## config.mk

```make
export PLATFORM = asap7
export DESIGN_NAME = add_seq_ctrl_flat
export DESIGN_NICKNAME = d
export VERILOG_FILES = /design/src/rtl/add_seq_pkg.sv /design/src/rtl/add_seq_ctrl_if.sv /design/src/rtl/add_4bit.sv /design/src/rtl/add_seq_ctrl.sv /design/src/flat_wrapper.sv
export SDC_FILE = /design/constraint.sdc
export NUM_CORES = 1
export LEC_CHECK = 0
export BUFFER_PORTS_ARGS = -buffer_cell BUFx2_ASAP7_75t_R
export CAP_MARGIN = 20
export CELL_PAD_IN_SITES_DETAIL_PLACEMENT = 0
export CELL_PAD_IN_SITES_GLOBAL_PLACEMENT = 1
export CORE_ASPECT_RATIO = 1.4
export CORE_UTILIZATION = 47
export CORNER = BC
export CTS_CLUSTER_DIAMETER = 8
export DETAILED_ROUTE_END_ITERATION = 8
export GPL_TIMING_DRIVEN = 0
export PLACE_DENSITY = 0.83
export SLEW_MARGIN = 10
export SYNTH_ARGS = -nofsm -noshare
export SYNTH_HDL_FRONTEND = slang
export SYNTH_HIERARCHICAL = 1
export SYNTH_MINIMUM_KEEP_SIZE = 0
export SYNTH_SLANG_ARGS = --single-unit
```

## constraint.sdc

```tcl
# times in ps, capacitances in fF
create_clock -name clk -period 250 [get_ports clk]
set_clock_uncertainty 15 [all_clocks]
set_input_delay 50 -clock clk [delete_from_list [all_inputs] [get_ports clk]]
set_output_delay 50 -clock clk [all_outputs]
set_load 1 [all_outputs]
```

## src/rtl/add_seq_pkg.sv

```systemverilog
// add_seq_pkg: shared FSM encoding, nibble width and index-width helper for add_seq_ctrl
package add_seq_pkg;
    typedef enum logic [1:0] {IDLE = 2'd0, RUN = 2'd1, DONE = 2'd2} state_t;
    localparam int NIBBLE_W = 4;
    function automatic int idx_w(input int n);
        return (n > 1) ? $clog2(n) : 1;
    endfunction
endpackage

```

## src/rtl/add_seq_ctrl_if.sv

```systemverilog
// add_seq_ctrl_if: operand/result handshake bundle for add_seq_ctrl
//   master: operand source + result consumer (drives in_valid, a, b, c_in, [sub], out_ready)
//   slave : the sequencer (drives in_ready, out_valid, sum, c_out, busy)
//   sub exists only when ADD_SEQ_SUB_EN is defined
interface add_seq_ctrl_if #(parameter int WIDTH = 16);
    logic             in_valid;
    logic             in_ready;
    logic [WIDTH-1:0] a;
    logic [WIDTH-1:0] b;
    logic             c_in;
`ifdef ADD_SEQ_SUB_EN
    logic             sub;
`endif
    logic             out_valid;
    logic             out_ready;
    logic [WIDTH-1:0] sum;
    logic             c_out;
    logic             busy;
    modport master (
        output in_valid, a, b, c_in,
`ifdef ADD_SEQ_SUB_EN
        output sub,
`endif
        output out_ready,
        input  in_ready, out_valid, sum, c_out, busy
    );
    modport slave (
        input  in_valid, a, b, c_in,
`ifdef ADD_SEQ_SUB_EN
        input  sub,
`endif
        input  out_ready,
        output in_ready, out_valid, sum, c_out, busy
    );
endinterface

```

## src/rtl/add_4bit.sv

```systemverilog
// add_4bit: 4-bit carry-lookahead adder slice
//   a, b : 4-bit operands    ci : carry in
//   s    : 4-bit sum         co : carry out
module add_4bit (
    input  logic [3:0] a,
    input  logic [3:0] b,
    input  logic       ci,
    output logic [3:0] s,
    output logic       co
);
    logic [3:0] g;
    logic [3:0] p;
    logic [3:1] c;
    assign g = a & b;
    assign p = a ^ b;
    assign c[1] = g[0] | (p[0] & ci);
    assign c[2] = g[1] | (p[1] & g[0]) | (p[1] & p[0] & ci);
    assign c[3] = g[2] | (p[2] & g[1]) | (p[2] & p[1] & g[0]) | (p[2] & p[1] & p[0] & ci);
    assign co   = g[3] | (p[3] & g[2]) | (p[3] & p[2] & g[1]) | (p[3] & p[2] & p[1] & g[0])
                | (p[3] & p[2] & p[1] & p[0] & ci);
    assign s = p ^ {c[3:1], ci};
endmodule

```

## src/rtl/add_seq_ctrl.sv

```systemverilog
// add_seq_ctrl: WIDTH-bit adder time-sharing one add_4bit slice, one nibble per cycle, LSB nibble first
//   clk, rst_n : clock, asynchronous active-low reset
//   bus        : add_seq_ctrl_if.slave (operand handshake in, result handshake out, busy)
//   ADD_SEQ_SUB_EN : when defined, bus.sub selects a-b (b inverted, initial carry forced to 1)
module add_seq_ctrl #(parameter int WIDTH = 16) (
    input  logic          clk,
    input  logic          rst_n,
    add_seq_ctrl_if.slave bus
);
    import add_seq_pkg::*;

    localparam int NIBBLES = WIDTH / NIBBLE_W;
    localparam int IDX_W   = idx_w(NIBBLES);

    state_t             state_q, state_d;
    logic [WIDTH-1:0]   a_q, a_d;
    logic [WIDTH-1:0]   b_q, b_d;
    logic [WIDTH-1:0]   sum_sh_q, sum_sh_d;
    logic [WIDTH-1:0]   sum_q, sum_d;
    logic               carry_q, carry_d;
    logic               c_out_q, c_out_d;
    logic [IDX_W-1:0]   idx_q, idx_d;
    logic [NIBBLE_W-1:0] nib_s;
    logic               nib_c;
    logic [WIDTH-1:0]   b_in;
    logic               c_init;

`ifdef ADD_SEQ_SUB_EN
    assign b_in   = bus.sub ? ~bus.b : bus.b;
    assign c_init = bus.sub | bus.c_in;
`else
    assign b_in   = bus.b;
    assign c_init = bus.c_in;
`endif

    add_4bit u_slice (
        .a  (a_q[NIBBLE_W-1:0]),
        .b  (b_q[NIBBLE_W-1:0]),
        .ci (carry_q),
        .s  (nib_s),
        .co (nib_c)
    );

    always_comb begin
        state_d  = state_q;
        a_d      = a_q;
        b_d      = b_q;
        sum_sh_d = sum_sh_q;
        sum_d    = sum_q;
        carry_d  = carry_q;
        c_out_d  = c_out_q;
        idx_d    = idx_q;
        case (state_q)
            IDLE: if (bus.in_valid) begin
                a_d     = bus.a;
                b_d     = b_in;
                carry_d = c_init;
                idx_d   = '0;
                state_d = RUN;
            end
            RUN: begin
                // new nibble enters at the top so nibble 0 lands at [3:0] after NIBBLES shifts
                sum_sh_d = (sum_sh_q >> NIBBLE_W) | (WIDTH'(nib_s) << (WIDTH - NIBBLE_W));
                a_d      = a_q >> NIBBLE_W;
                b_d      = b_q >> NIBBLE_W;
                carry_d  = nib_c;
                idx_d    = idx_q + IDX_W'(1);
                if (idx_q == IDX_W'(NIBBLES - 1)) begin
                    state_d = DONE;
                    sum_d   = sum_sh_d;
                    c_out_d = nib_c;
                end
            end
            DONE: if (bus.out_ready) state_d = IDLE;
            default: state_d = IDLE;
        endcase
    end

    always_ff @(posedge clk or negedge rst_n) begin
        if (!rst_n) begin
            state_q  <= IDLE;
            a_q      <= '0;
            b_q      <= '0;
            sum_sh_q <= '0;
            sum_q    <= '0;
            carry_q  <= 1'b0;
            c_out_q  <= 1'b0;
            idx_q    <= '0;
        end else begin
            state_q  <= state_d;
            a_q      <= a_d;
            b_q      <= b_d;
            sum_sh_q <= sum_sh_d;
            sum_q    <= sum_d;
            carry_q  <= carry_d;
            c_out_q  <= c_out_d;
            idx_q    <= idx_d;
        end
    end

    assign bus.in_ready  = (state_q == IDLE);
    assign bus.out_valid = (state_q == DONE);
    assign bus.busy      = (state_q == RUN);
    assign bus.sum       = sum_q;
    assign bus.c_out     = c_out_q;
endmodule
```

## src/flat_wrapper.sv

```systemverilog
// flat-port wrapper written by rule: the top's interface ports become plain ports
module add_seq_ctrl_flat import add_seq_pkg::*;
#(parameter int WIDTH = 16)
  (clk, rst_n, bus_in_valid, bus_a, bus_b, bus_c_in, bus_out_ready, bus_in_ready, bus_out_valid, bus_sum, bus_c_out, bus_busy);
  add_seq_ctrl_if #(.WIDTH(WIDTH)) bus_i ();
  input  logic clk;
  input  logic rst_n;
  input wire logic [$bits(bus_i.in_valid)-1:0] bus_in_valid;
  input wire logic [$bits(bus_i.a)-1:0] bus_a;
  input wire logic [$bits(bus_i.b)-1:0] bus_b;
  input wire logic [$bits(bus_i.c_in)-1:0] bus_c_in;
  input wire logic [$bits(bus_i.out_ready)-1:0] bus_out_ready;
  output wire logic [$bits(bus_i.in_ready)-1:0] bus_in_ready;
  output wire logic [$bits(bus_i.out_valid)-1:0] bus_out_valid;
  output wire logic [$bits(bus_i.sum)-1:0] bus_sum;
  output wire logic [$bits(bus_i.c_out)-1:0] bus_c_out;
  output wire logic [$bits(bus_i.busy)-1:0] bus_busy;
  assign bus_i.in_valid = bus_in_valid;
  assign bus_i.a = bus_a;
  assign bus_i.b = bus_b;
  assign bus_i.c_in = bus_c_in;
  assign bus_i.out_ready = bus_out_ready;
  assign bus_in_ready = bus_i.in_ready;
  assign bus_out_valid = bus_i.out_valid;
  assign bus_sum = bus_i.sum;
  assign bus_c_out = bus_i.c_out;
  assign bus_busy = bus_i.busy;
  add_seq_ctrl #(.WIDTH(WIDTH)) u_core (.clk(clk), .rst_n(rst_n), .bus(bus_i));
endmodule
```

## asap7_excerpts/config.mk

```make
# Excerpt of asap7/config.mk
# A value set with ?= is a default, which the design's own settings replace.
export DONT_USE_CELLS          = *x1p*_ASAP7* *xp*_ASAP7*
export DONT_USE_CELLS          += SDF* ICG*
export PLACE_DENSITY ?= 0.60
export MIN_ROUTING_LAYER       ?= M2
export MIN_CLK_ROUTING_LAYER   ?= M4
export MAX_ROUTING_LAYER       ?= M7
```

## asap7_excerpts/tech.lef

```lef
# Excerpt of asap7/lef/asap7_tech_1x_201209.lef
LAYER M1
  TYPE ROUTING ;
  DIRECTION VERTICAL ;
  PITCH 0.036 ;
  WIDTH 0.018 ;
END M1
LAYER M2
  TYPE ROUTING ;
  DIRECTION HORIZONTAL ;
  WIDTH 0.018 ;
  PITCH 0.045 0.036 ;
END M2
LAYER M3
  TYPE ROUTING ;
  DIRECTION VERTICAL ;
  PITCH 0.036 ;
  WIDTH 0.018 ;
END M3
LAYER M4
  TYPE ROUTING ;
  DIRECTION HORIZONTAL ;
  PITCH 0.048 ;
  WIDTH 0.024 ;
END M4
LAYER M5
  TYPE ROUTING ;
  DIRECTION VERTICAL ;
  PITCH 0.048 ;
  WIDTH 0.024 ;
END M5
LAYER M6
  TYPE ROUTING ;
  DIRECTION HORIZONTAL ;
  PITCH 0.064 ;
  WIDTH 0.032 ;
END M6
LAYER M7
  TYPE ROUTING ;
  DIRECTION VERTICAL ;
  PITCH 0.064 ;
  WIDTH 0.032 ;
  TYPE ROUTING ;
  DIRECTION VERTICAL ;
END M7
# Excerpt of asap7/lef/asap7sc7p5t_28_R_1x_220121a.lef
SITE asap7sc7p5t
  CLASS CORE ;
  SIZE 0.054 BY 0.270 ;
END asap7sc7p5t
```

## asap7_excerpts/setRC.tcl

```tcl
# Excerpt of asap7/setRC.tcl
# Resistance in kohm and capacitance in fF, per um of wire. Final timing uses extracted values instead.
set_layer_rc -layer M2 -resistance 4.62311E-02 -capacitance 1.84542E-01
set_layer_rc -layer M3 -resistance 3.63251E-02 -capacitance 1.53955E-01
set_layer_rc -layer M4 -resistance 2.03083E-02 -capacitance 1.89434E-01
set_layer_rc -layer M5 -resistance 1.93005E-02 -capacitance 1.71593E-01
set_layer_rc -layer M6 -resistance 1.18619E-02 -capacitance 1.76146E-01
set_layer_rc -layer M7 -resistance 1.25311E-02 -capacitance 1.47030E-01
set_wire_rc -signal -resistance 3.23151E-02 -capacitance 1.73323E-01
set_wire_rc -clock -resistance 5.13971E-02 -capacitance 1.44549E-01
```

## asap7_excerpts/cells.lib

```liberty
/* Parts of the Liberty data used for synthesis and timing (excerpt, values as in the source). It
   holds, for a selection of cell families, the type with the most instances after synthesis of the
   first run. It also covers part of the worst setup path after synthesis of the first run. Some of
   that path's arcs have their delay table, with only the index points near the path's slews and
   loads. Where several tables fit an arc's edges, the slowest sets its delay; tables that set no
   delay on this path are left out. Units and nominal conditions, the same in each file, are given
   once. Everything else is left out. */
/* asap7/lib/NLDM/asap7sc7p5t_AO_RVT_FF_nldm_211120.lib.gz */
library (asap7sc7p5t_AO_RVT_FF_nldm_211120) {
  delay_model : table_lookup;
  capacitive_load_unit (1,ff);
  leakage_power_unit : "1pW";
  time_unit : "1ps";
  voltage_unit : "1V";
  input_threshold_pct_fall : 50;
  input_threshold_pct_rise : 50;
  nom_temperature : 0;
  nom_voltage : 0.77;
  output_threshold_pct_fall : 50;
  output_threshold_pct_rise : 50;
  slew_lower_threshold_pct_fall : 10;
  slew_lower_threshold_pct_rise : 10;
  slew_upper_threshold_pct_fall : 90;
  slew_upper_threshold_pct_rise : 90;
  operating_conditions (PVT_0P77V_0C) {
    process : 1;
    temperature : 0;
    voltage : 0.77;
  }
  lu_table_template (delay_template_7x7_x1) {
    variable_1 : input_net_transition;
    variable_2 : total_output_net_capacitance;
  }
  cell (AO21x1_ASAP7_75t_R) {
    area : 0.08748;
    pin (Y) {
      direction : output;
      function : "(A1 * A2) + (B)";
      max_capacitance : 46.08;
      timing () {
        related_pin : "A2";
        timing_sense : positive_unate;
        timing_type : combinational;
        cell_fall (delay_template_7x7_x1) {
          index_1 ("5, 10");
          index_2 ("0.72, 1.44");
          values ( \
            "13.5205, 15.6911", \
            "14.8948, 17.0571" \
          );
        }
      }
    }
    pin (A1) {
      direction : input;
      capacitance : 0.620008;
    }
    pin (A2) {
      direction : input;
      capacitance : 0.634173;
    }
    pin (B) {
      direction : input;
      capacitance : 0.634463;
    }
  }
  cell (AOI221x1_ASAP7_75t_R) {
    area : 0.20412;
    leakage_power () {
      value : 61.2019;
    }
    pin (Y) {
      direction : output;
      function : "(!A1 * !B1 * !C) + (!A1 * !B2 * !C) + (!A2 * !B1 * !C) + (!A2 * !B2 * !C)";
      max_capacitance : 46.08;
    }
    pin (A1) {
      direction : input;
      capacitance : 0.975663;
    }
    pin (A2) {
      direction : input;
      capacitance : 0.929709;
    }
    pin (B1) {
      direction : input;
      capacitance : 0.978058;
    }
    pin (B2) {
      direction : input;
      capacitance : 0.937198;
    }
    pin (C) {
      direction : input;
      capacitance : 0.953341;
    }
  }
}
/* asap7/lib/NLDM/asap7sc7p5t_INVBUF_RVT_FF_nldm_220122.lib.gz */
library (asap7sc7p5t_INVBUF_RVT_FF_nldm_211120) {
  lu_table_template (delay_template_7x7_x1) {
    variable_1 : input_net_transition;
    variable_2 : total_output_net_capacitance;
  }
  cell (BUFx3_ASAP7_75t_R) {
    area : 0.08748;
    leakage_power () {
      value : 130.465;
    }
    pin (Y) {
      direction : output;
      function : "A";
      max_capacitance : 92.16;
    }
    pin (A) {
      direction : input;
      capacitance : 0.693513;
    }
  }
  cell (INVx1_ASAP7_75t_R) {
    area : 0.04374;
    leakage_power () {
      value : 32.6162;
    }
    pin (Y) {
      direction : output;
      function : "!A";
      max_capacitance : 46.08;
    }
    pin (A) {
      direction : input;
      capacitance : 0.683716;
    }
  }
  cell (INVx2_ASAP7_75t_R) {
    area : 0.05832;
    pin (Y) {
      direction : output;
      function : "!A";
      max_capacitance : 92.16;
      timing () {
        related_pin : "A";
        timing_sense : negative_unate;
        timing_type : combinational;
        cell_fall (delay_template_7x7_x1) {
          index_1 ("20, 40, 80");
          index_2 ("1.44, 2.88");
          values ( \
            "7.02784, 9.84565", \
            "8.81972, 12.6278", \
            "10.8972, 15.9492" \
          );
        }
      }
    }
    pin (A) {
      direction : input;
      capacitance : 1.32045;
    }
  }
}
/* asap7/lib/NLDM/asap7sc7p5t_SIMPLE_RVT_FF_nldm_211120.lib.gz */
library (asap7sc7p5t_SIMPLE_RVT_FF_nldm_250407) {
  lu_table_template (delay_template_7x7) {
    variable_1 : input_net_transition;
    variable_2 : total_output_net_capacitance;
  }
  cell (AND3x1_ASAP7_75t_R) {
    area : 0.08748;
    cell_leakage_power : 64.4823;
    leakage_power () {
      value : 64.4823;
    }
    pin (Y) {
      direction : output;
      function : "(A * B * C)";
      max_capacitance : 46.08;
    }
    pin (A) {
      direction : input;
      capacitance : 0.653322;
    }
    pin (B) {
      direction : input;
      capacitance : 0.612447;
    }
    pin (C) {
      direction : input;
      capacitance : 0.645417;
    }
  }
  cell (FAx1_ASAP7_75t_R) {
    area : 0.20412;
    pin (CON) {
      direction : output;
      function : "(!A * !B) + (!A * !CI) + (!B * !CI)";
      max_capacitance : 46.08;
      timing () {
        related_pin : "B";
        timing_sense : negative_unate;
        timing_type : combinational;
        when : "(!A * CI)";
        cell_rise (delay_template_7x7) {
          index_1 ("10, 20");
          index_2 ("2.88, 5.76");
          values ( \
            "27.7432, 42.5337", \
            "30.7468, 45.6211" \
          );
        }
      }
    }
    pin (SN) {
      direction : output;
      function : "(A * B * !CI) + (A * !B * CI) + (!A * B * CI) + (!A * !B * !CI)";
      max_capacitance : 46.08;
    }
    pin (A) {
      direction : input;
      capacitance : 2.04328;
    }
    pin (B) {
      direction : input;
      capacitance : 2.24198;
    }
    pin (CI) {
      direction : input;
      capacitance : 1.65129;
    }
  }
  cell (MAJx2_ASAP7_75t_R) {
    area : 0.13122;
    pin (Y) {
      direction : output;
      function : "(A * B) + (A * C) + (B * C)";
      max_capacitance : 92.16;
      timing () {
        related_pin : "A";
        timing_sense : positive_unate;
        timing_type : combinational;
        when : "(B * !C)";
        cell_fall (delay_template_7x7) {
          index_1 ("5, 10");
          index_2 ("1.44, 2.88, 5.76");
          values ( \
            "18.768, 21.3224, 25.5238", \
            "20.2179, 22.7598, 26.9633" \
          );
        }
      }
    }
    pin (A) {
      direction : input;
      capacitance : 0.660089;
    }
    pin (B) {
      direction : input;
      capacitance : 1.2507;
    }
    pin (C) {
      direction : input;
      capacitance : 1.07706;
    }
  }
}
/* asap7/lib/NLDM/asap7sc7p5t_SEQ_RVT_FF_nldm_220123.lib */
library (asap7sc7p5t_SEQ_RVT_FF_nldm_220123) {
  lu_table_template (delay_template_7x7) {
    variable_1 : input_net_transition;
    variable_2 : total_output_net_capacitance;
  }
  cell (DFFASRHQNx1_ASAP7_75t_R) {
    area : 0.37908;
    leakage_power () {
      value : 190.671;
    }
    pin (QN) {
      direction : output;
      function : "IQN";
      max_capacitance : 46.08;
      timing () {
        related_pin : "CLK";
        timing_sense : non_unate;
        timing_type : rising_edge;
        cell_rise (delay_template_7x7) {
          index_1 ("5, 10, 20");
          index_2 ("1.44, 2.88, 5.76");
          values ( \
            "40.4758, 46.3054, 55.9834", \
            "42.001, 47.8334, 57.5094", \
            "44.7092, 50.5411, 60.2201" \
          );
        }
      }
    }
    pin (CLK) {
      direction : input;
      capacitance : 0.503152;
    }
    pin (D) {
      direction : input;
      capacitance : 0.623429;
    }
    pin (RESETN) {
      direction : input;
      capacitance : 0.802909;
    }
    pin (SETN) {
      direction : input;
      capacitance : 1.16446;
    }
    ff (IQN,IQNN) {
      clear : "!SETN";
      clocked_on : "CLK";
      next_state : "!D";
      preset : "!RESETN";
    }
  }
}
```

# Cells and area after synthesis of the first run, for the excerpt's cell types
synth_cells_by_type:
  columns: ["cell_type", "n", "area_um2"]
  rows:
  - ["INVx1", 68, 2.974]
  - ["DFFASRHQNx1", 66, 25.019]
  - ["AND3x1", 51, 4.461]
  - ["AOI221x1", 24, 4.899]
  - ["AO21x1", 15, 1.312]
  - ["BUFx3", 7, 0.612]
  - ["MAJx2", 3, 0.394]
  - ["FAx1", 2, 0.408]
  - ["INVx2", 1, 0.058]
  - ["types not in the excerpt (20)", 60, 6.955]
  - ["all cells", 297, 47.093]

# Worst setup path after synthesis of the first run, arc by arc
# No wires, ideal clock.
synth_path_start:
  kind: "register to register"
  launch_clock_arrival_ps: 0.0
synth_arcs:
  columns: ["cell_type", "pins", "edges", "in_slew_ps", "fanout", "output_load_fF", "cell_delay_ps", "t_out_ps"]
  rows:
  - ["DFFASRHQNx1", "CLK -> QN", "rise -> rise", 0.0, 2, 1.61, 39.6, 39.6]
  - ["INVx1", "A -> Y", "rise -> fall", 19.5, 1, 2.24, 12.4, 52.0]
  - ["FAx1", "B -> CON", "fall -> rise", 15.4, 2, 2.97, 29.8, 81.8]
  - ["INVx2", "A -> Y", "rise -> fall", 49.0, 1, 0.66, 7.1, 88.9]
  - ["MAJx2", "A -> Y", "fall -> fall", 9.9, 1, 1.08, 19.5, 108.5]
  - ["MAJx2", "C -> Y", "fall -> fall", 7.9, 2, 2.76, 22.6, 131.0]
  - ["MAJx2", "C -> Y", "fall -> fall", 12.1, 2, 1.24, 21.0, 152.0]
  - ["AO21x1", "A2 -> Y", "fall -> fall", 8.3, 1, 0.43, 13.6, 165.6]
  - ["AO22x1", "B1 -> Y", "fall -> fall", 6.1, 1, 0.62, 17.9, 183.5]
synth_path_end:
  t_arrival_ps: 183.5
  required_ps: 229.4
  setup_slack_ps: 45.9

==> results of run 1 <==
-- cell type report --
cell class | instances | area share
Tie cell | 66 | 0.0489
Multi-Input combinational cell | 140 | 0.288
Buffer | 18 | 0.0279
Timing Repair Buffer | 65 | 0.0805
Clock inverter | 4 | 0.00617
Clock buffer | 12 | 0.0274
Inverter | 71 | 0.0548
Sequential cell | 66 | 0.423
Tap cell | 86 | 0.0424
-- registers in the layout, summed over array words and instances, names as in the netlist --
name              cells
u_core/b_q           16
u_core/idx_q          2
u_core/bus.sum       16
u_core/sum_sh_q      12
u_core/bus.c_out      1
u_core/carry_q        1
u_core/state_q        2
u_core/a_q           16
-- per-stage QoR --
stage	hold WS (ps)	instance area (um2)	instances
CTS	0.0702	58.6	521
detailed placement	24.3	56.5	504
floorplan	18.1	49.9	362
finish	3.28	59.1	528
global placement	24.0	56.5	504
global route	1.28	59.1	528
-- worst paths after layout --
kind | start | endpoint | slack (ps) | depth (start not counted)
worst max-delay path | u_core/state_q[0] | bus_busy | 7 | 4
worst min-delay path | bus_out_ready | u_core/state_q[1] | 3 | 3
worst max register to register | u_core/b_q[0] | u_core/sum_sh_q[15] | 32 | 8
worst min register to register | u_core/bus.sum[3] | u_core/bus.sum[3] | 24 | 1
max in group asynchronous | rst_n | u_core/b_q[3] | 142 | 1
min in group asynchronous | rst_n | u_core/bus.sum[0] | 29 | 1
-- critical path, delay by kind of cell (launching register included) --
family	cells	cell delay [ps]
flops	1	57
simple gates	1	17
buf+inv	3	52
-- placed cells by master, fill, tap and decap left out --
cell type / synthesis / final
XNOR2x2: 3 / 3
INVx3: 1 / 1
AOI221x1: 24 / 24
INVx1: 68 / 68
INVx6: 1 / 1
MAJx2: 3 / 3
BUFx4: 0 / 9
NOR2x1: 2 / 2
BUFx2: 7 / 71
OA21x2: 4 / 4
AO21x1: 15 / 15
AO22x1: 1 / 1
DFFASRHQNx1: 66 / 66
AND2x2: 2 / 2
AO221x2: 1 / 1
BUFx3: 7 / 8
BUFx6f: 2 / 2
AND2x4: 1 / 1
NAND2x2: 2 / 2
XNOR2x1: 1 / 1
FAx1: 2 / 2
AND3x1: 51 / 51
BUFx4f: 3 / 2
INVx5: 0 / 2
TIEHIx1: 1 / 66
INVx2: 1 / 1
AND4x1: 1 / 1
INVx4: 0 / 2
OAI21x1: 1 / 1
BUFx12: 0 / 3
AOI21x1: 16 / 16
AO32x1: 9 / 9
NOR3x2: 1 / 1
-- routing by layer --
metal | share of wire | up-vias | wire length, um | track usage
M6 | 0 | 0 | 0 | 0
M4 | 0.093 | 33 | 83 | 0.0346
M3 | 0.53 | 173 | 475 | 0.165
M2 | 0.34 | 1756 | 305 | 0.156
M5 | 0.035 | 0 | 31 | 0.0308
M7 | 0 | - | 0 | 0
M1 | - | 1207 | - | -
-- kinds of logic after synthesis --
family                   Yosys count  share of synthesized area
AO/OA/AOI/OAI                     71                      0.211
XOR/XNOR                           4                     0.0139
adder cells (fa/ha/maj)            5                     0.0170
buffers and inverters             90                      0.106
flip-flops                        66                      0.531
other                              1                   0.000929
AND/OR/NAND/NOR                   60                      0.120
-- power by group through the flow --
stage / registers (uW) / clock network [uW] / logic (uW)
finish: 831 / 334 / 1060
global route: 843 / 349 / 1120
CTS: 833 / 336 / 1060
detailed placement: 850 / 0 / 1060
global placement: 846 / 0 / 1050
floorplan: 825 / 0 / 883
-- timing repair --
item,CTS,global route
endpoints found under the hold margin,1,7
setup buffers,1,0
gates cloned,0,0
resized for setup,0,1
setup endpoints to repair,1,1
hold buffers,1,7
==> results.tsv, run 1 <==
metric	value	unit
timing.final.ws_setup	6.62	ps
syn_area	47.1	um2
drtIter0Drc	60	
yosys_most_used_dff	DFFASRHQNx1	
avgRoutedWirePerCell	1.70	um
async_reset_ff_frac	1.00	
finalHoldViolCount	0	
p_per_area	37700	nW/um2
crit_slowest_cell	DFFASRHQNx1	
cts-root-buf	BUFx4	
drc	0	
gp_congestion	0.552	
final_util	0.604	
start_util	0.482	
post-route-min-period	243	ps
ys_ff_latch	66	
grt_usage	0.0790	
nets	476	
cts_tree	built	
ctsLongestPathBuffers	2	
synth_warnings	34	
cp.arrival	178	ps
ant_nets	0	
p_int	1370	uW
die_h	13.8	um
dieArea	145	um2
p_seq_frac	0.373	
max-vdd-ir-drop	9880	uV
n_antenna_cell	0	
routed_wl	895	um
slowest_delay	57	ps
grt_max_degree	67	
crit_path_end_kind	output pin	
p_comb_frac	0.476	
first_pass_iters	4	
multi_input_area	17.0	um2
fill_cells	572	
via_count	3169	
yosysTopAreaCell	DFFASRHQNx1	
synthDistinctLibCells	29	
grt_pass1_wl	1450	um
crit_fanout	17	
grt_pass1_vias	3101	
clock_latency	47	ps
report.final.slew_viol_count	0	
yosys.cell_count.top_type	INVx1	
area.sequential	25.0	um2
setup_viol	0	
power	2230	uW
hp-class	primary input to flip-flop	
power_leakage	0.0248	uW
clock-sinks	66	
io_pins	57	
startpoint_type	flip-flop	
layout-drive-gt1-share	0.269	
dp_hpwl	666	um
synth_top_cells_by_count	INVx1 (68), DFFASRHQNx1 (66), AND3x1 (51)	
syn_area_per_cell	0.159	um2
cts_made_buffers	9	
power_frac_clock	0.150	
max_cap_violations	0	
netSwitchingFraction	0.386	
seq_area_frac_synth	0.531	
tightest_slew	222	ps
setup_tns	0	ps
port_buffers	56	
dp_slack	27.4	ps
die_w	10.5	um
area_growth	25.5	%
vias_per_cell	6.00	
gr-total-overflow	0	
relSlewSlack	0.306	
crit_type	flip-flop to output pin	
postSynthCellCount	297	
cp_cell_sequence	INVx6, NAND2x2, INVx4, BUFx2	
required	185	ps
power_switching	860	uW
post-route-period-util	0.974	
num_rows	43	
yosys-top-cells-area	DFFASRHQNx1 (53%), AOI221x1 (10%), AND3x1 (9.5%)	
outcome	finished, final reports clean	
max_freq	4110	MHz
cts-htree-levels	3	
core-area	97.8	um2
clk_pin_slew_worst_paths	17	ps
synth_top_area_frac	0.531	
No activity file was read; power rests on OpenSTA's default activity.
==> run 2: changes to the inputs <==
SETUP_SLACK_MARGIN = 20.0   (was unset)
==> run 2 against run 1 <==
Effect of this change:
- global-route usage grew 0.15 points
- first-iteration DRC count is 1.7% higher
- die area unchanged
- via count is 2.2% higher
- register-to-register slack is essentially flat
- highest routed layer unchanged
- count of clock-buffer cells in the layout unchanged
- largest cell class unchanged
==> results.tsv, run 2 (same netlist as run 1, synthesis figures left out) <==
metric	value	unit	change
cp_top_family	buffers and inverters		
post-route-period-util	0.910		-0.0632
dp_hpwl	666	um	unchanged
avgRoutedWirePerCell	1.72	um	+1.7%
grt_usage	0.0805		+0.00151
dr_wl_m4	85	um	+2.4%
grt_max_degree	67		unchanged
crit_buf_inv	3		unchanged
area.sequential	25.0	um2	unchanged
clock_latency	47	ps	about the same
grt_pass1_vias	3113		+0.39%
max_freq	4390	MHz	+6.9%
p_per_area	38100	nW/um2	+1.1%
layout-drive-gt1-share	0.282		+0.0130
crit_type	flip-flop to output pin		
area_growth	27.4	%	
clk_pin_slew_worst_paths	17	ps	about the same
instances_no_fill	536		+1.5%
max-vdd-ir-drop	10000	uV	+1.3%
n_antenna_cell	0		unchanged
core-area	97.8	um2	unchanged
topRoutingLayerUsed	M5		
ant_nets	0		unchanged
start_util	0.482		unchanged
post-route-min-period	228	ps	-15.8 ps
cts-root-buf	BUFx4		
place_inst	504		unchanged
relSlewSlack	0.314		+0.00821
gp_congestion	0.552		unchanged
first_pass_iters	4		unchanged
grt_pass1_wl	1470	um	+1.5%
required	185	ps	about the same
clock-sinks	66		unchanged
vias_per_cell	6.04		+0.65%
gr-total-overflow	0		unchanged
startpoint_type	flip-flop		
setup_tns	0	ps	unchanged
nets	484		+1.7%
crit_path_end_kind	output pin		
final_common_cell	BUFx2		
slowest_delay	43	ps	-14 ps
dp_slack	27.4	ps	unchanged
power_leakage	0.0258	uW	+4.1%
final_cell_mix	BUFx2 (71), INVx1 (68), DFFASRHQNx1 (66), TIEHIx1 (66), AND3x1 (51)		
cp_cell_sequence	BUFx6f, BUFx4f, AND2x4, BUFx2		
report.final.slew_viol_count	0		unchanged
finalHoldViolCount	0		unchanged
drc	0		unchanged
dpl_cell_area	56.5	um2	unchanged
cts-htree-levels	3		unchanged
hp-class	primary input to flip-flop		
num_rows	43		unchanged
setup_viol	0		unchanged
die_h	13.8	um	unchanged
crit_slowest_cell	DFFASRHQNx1		
fill_cells	567		-0.87%
ctsLongestPathBuffers	2		unchanged
multi_input_area	17.0	um2	unchanged
final_cell_area	60.0	um2	+1.5%
io_pins	57		unchanged
rsz0062_at_grt	true		
drtIter0Drc	61		+1.7%
m2_length	322	um	+5.6%
via_count	3238		+2.2%
dieArea	145	um2	unchanged
die_w	10.5	um	unchanged
routed-wl-m3	481	um	+1.3%
timing.final.ws_setup	22.4	ps	+15.8 ps
port_buffers	56		unchanged
cts_made_buffers	9		unchanged
max_cap_violations	0		unchanged
tightest_slew	220	ps	-2.63 ps
cp.arrival	163	ps	-16 ps
outcome	finished, final reports clean		
crit_fanout	10		-7
cts_tree	built		
holdWs	3.19	ps	-0.0947 ps
routed_wl	924	um	+3.2%
[run 2: path summary, 6_finish.rpt]
check	start	to	slack (ps)	cells past startpoint
worst max-delay path	u_core/state_q[1]	bus_in_ready	22	4
worst min-delay path	bus_out_ready	u_core/state_q[1]	3	3
worst max register to register	u_core/b_q[0]	u_core/bus.sum[15]	32	8
worst min register to register	u_core/bus.sum[3]	u_core/bus.sum[3]	24	1
max in group asynchronous	rst_n	u_core/b_q[10]	146	1
min in group asynchronous	rst_n	u_core/bus.sum[4]	29	1
[run 2: per-layer routing]
layer / track usage / vias to the layer above
M7: 0 / -
M6: 0 / 0
M5: 0.0328 / 0
M4: 0.0346 / 36
M3: 0.164 / 166
M2: 0.164 / 1813
M1: - / 1223
[run 2: where the power goes]
group | leakage (uW) | internal, uW | switching [uW]
logic | 0.0165 | 546 | 570
registers | 0.00771 | 687 | 146
clock network | 0.00165 | 177 | 158
total | 0.0258 | 1410 | 874
[run 2: worst min-delay path: stages]
cell	delay, ps
BUFx2	10
INVx1	5
AO32x1	13
[run 2: layout make-up]
type | instances | share of cell area
timing repair buffer | 72 | 0.0904
clock inverter | 4 | 0.00608
sequential | 66 | 0.417
tap | 86 | 0.0418
buffer | 19 | 0.0314
tie | 66 | 0.0481
inverter | 71 | 0.0540
multi-input combinational | 140 | 0.284
clock buffer | 12 | 0.0270
[run 2: through the flow]
| step | power [uW] | utilization |
|---|---|---|
| 2_1_floorplan | 1710 | - |
| 3_3_place_gp | 1890 | 0.578 |
| 3_5_place_dp | 1910 | 0.578 |
| 4_1_cts | 2290 | 0.608 |
| 5_1_grt | 2370 | 0.613 |
| 6_report | 2280 | 0.613 |
[run 2: repair_timing]
| action | CTS | global route |
|---|---|---|
| endpoints found under the setup margin | 3 | 2 |
| pin swaps | 1 | 1 |
| resized for setup | 5 | 1 |
| hold buffers | 1 | 7 |
| endpoints found under the hold margin | 1 | 7 |
| setup buffers | 8 | 0 |
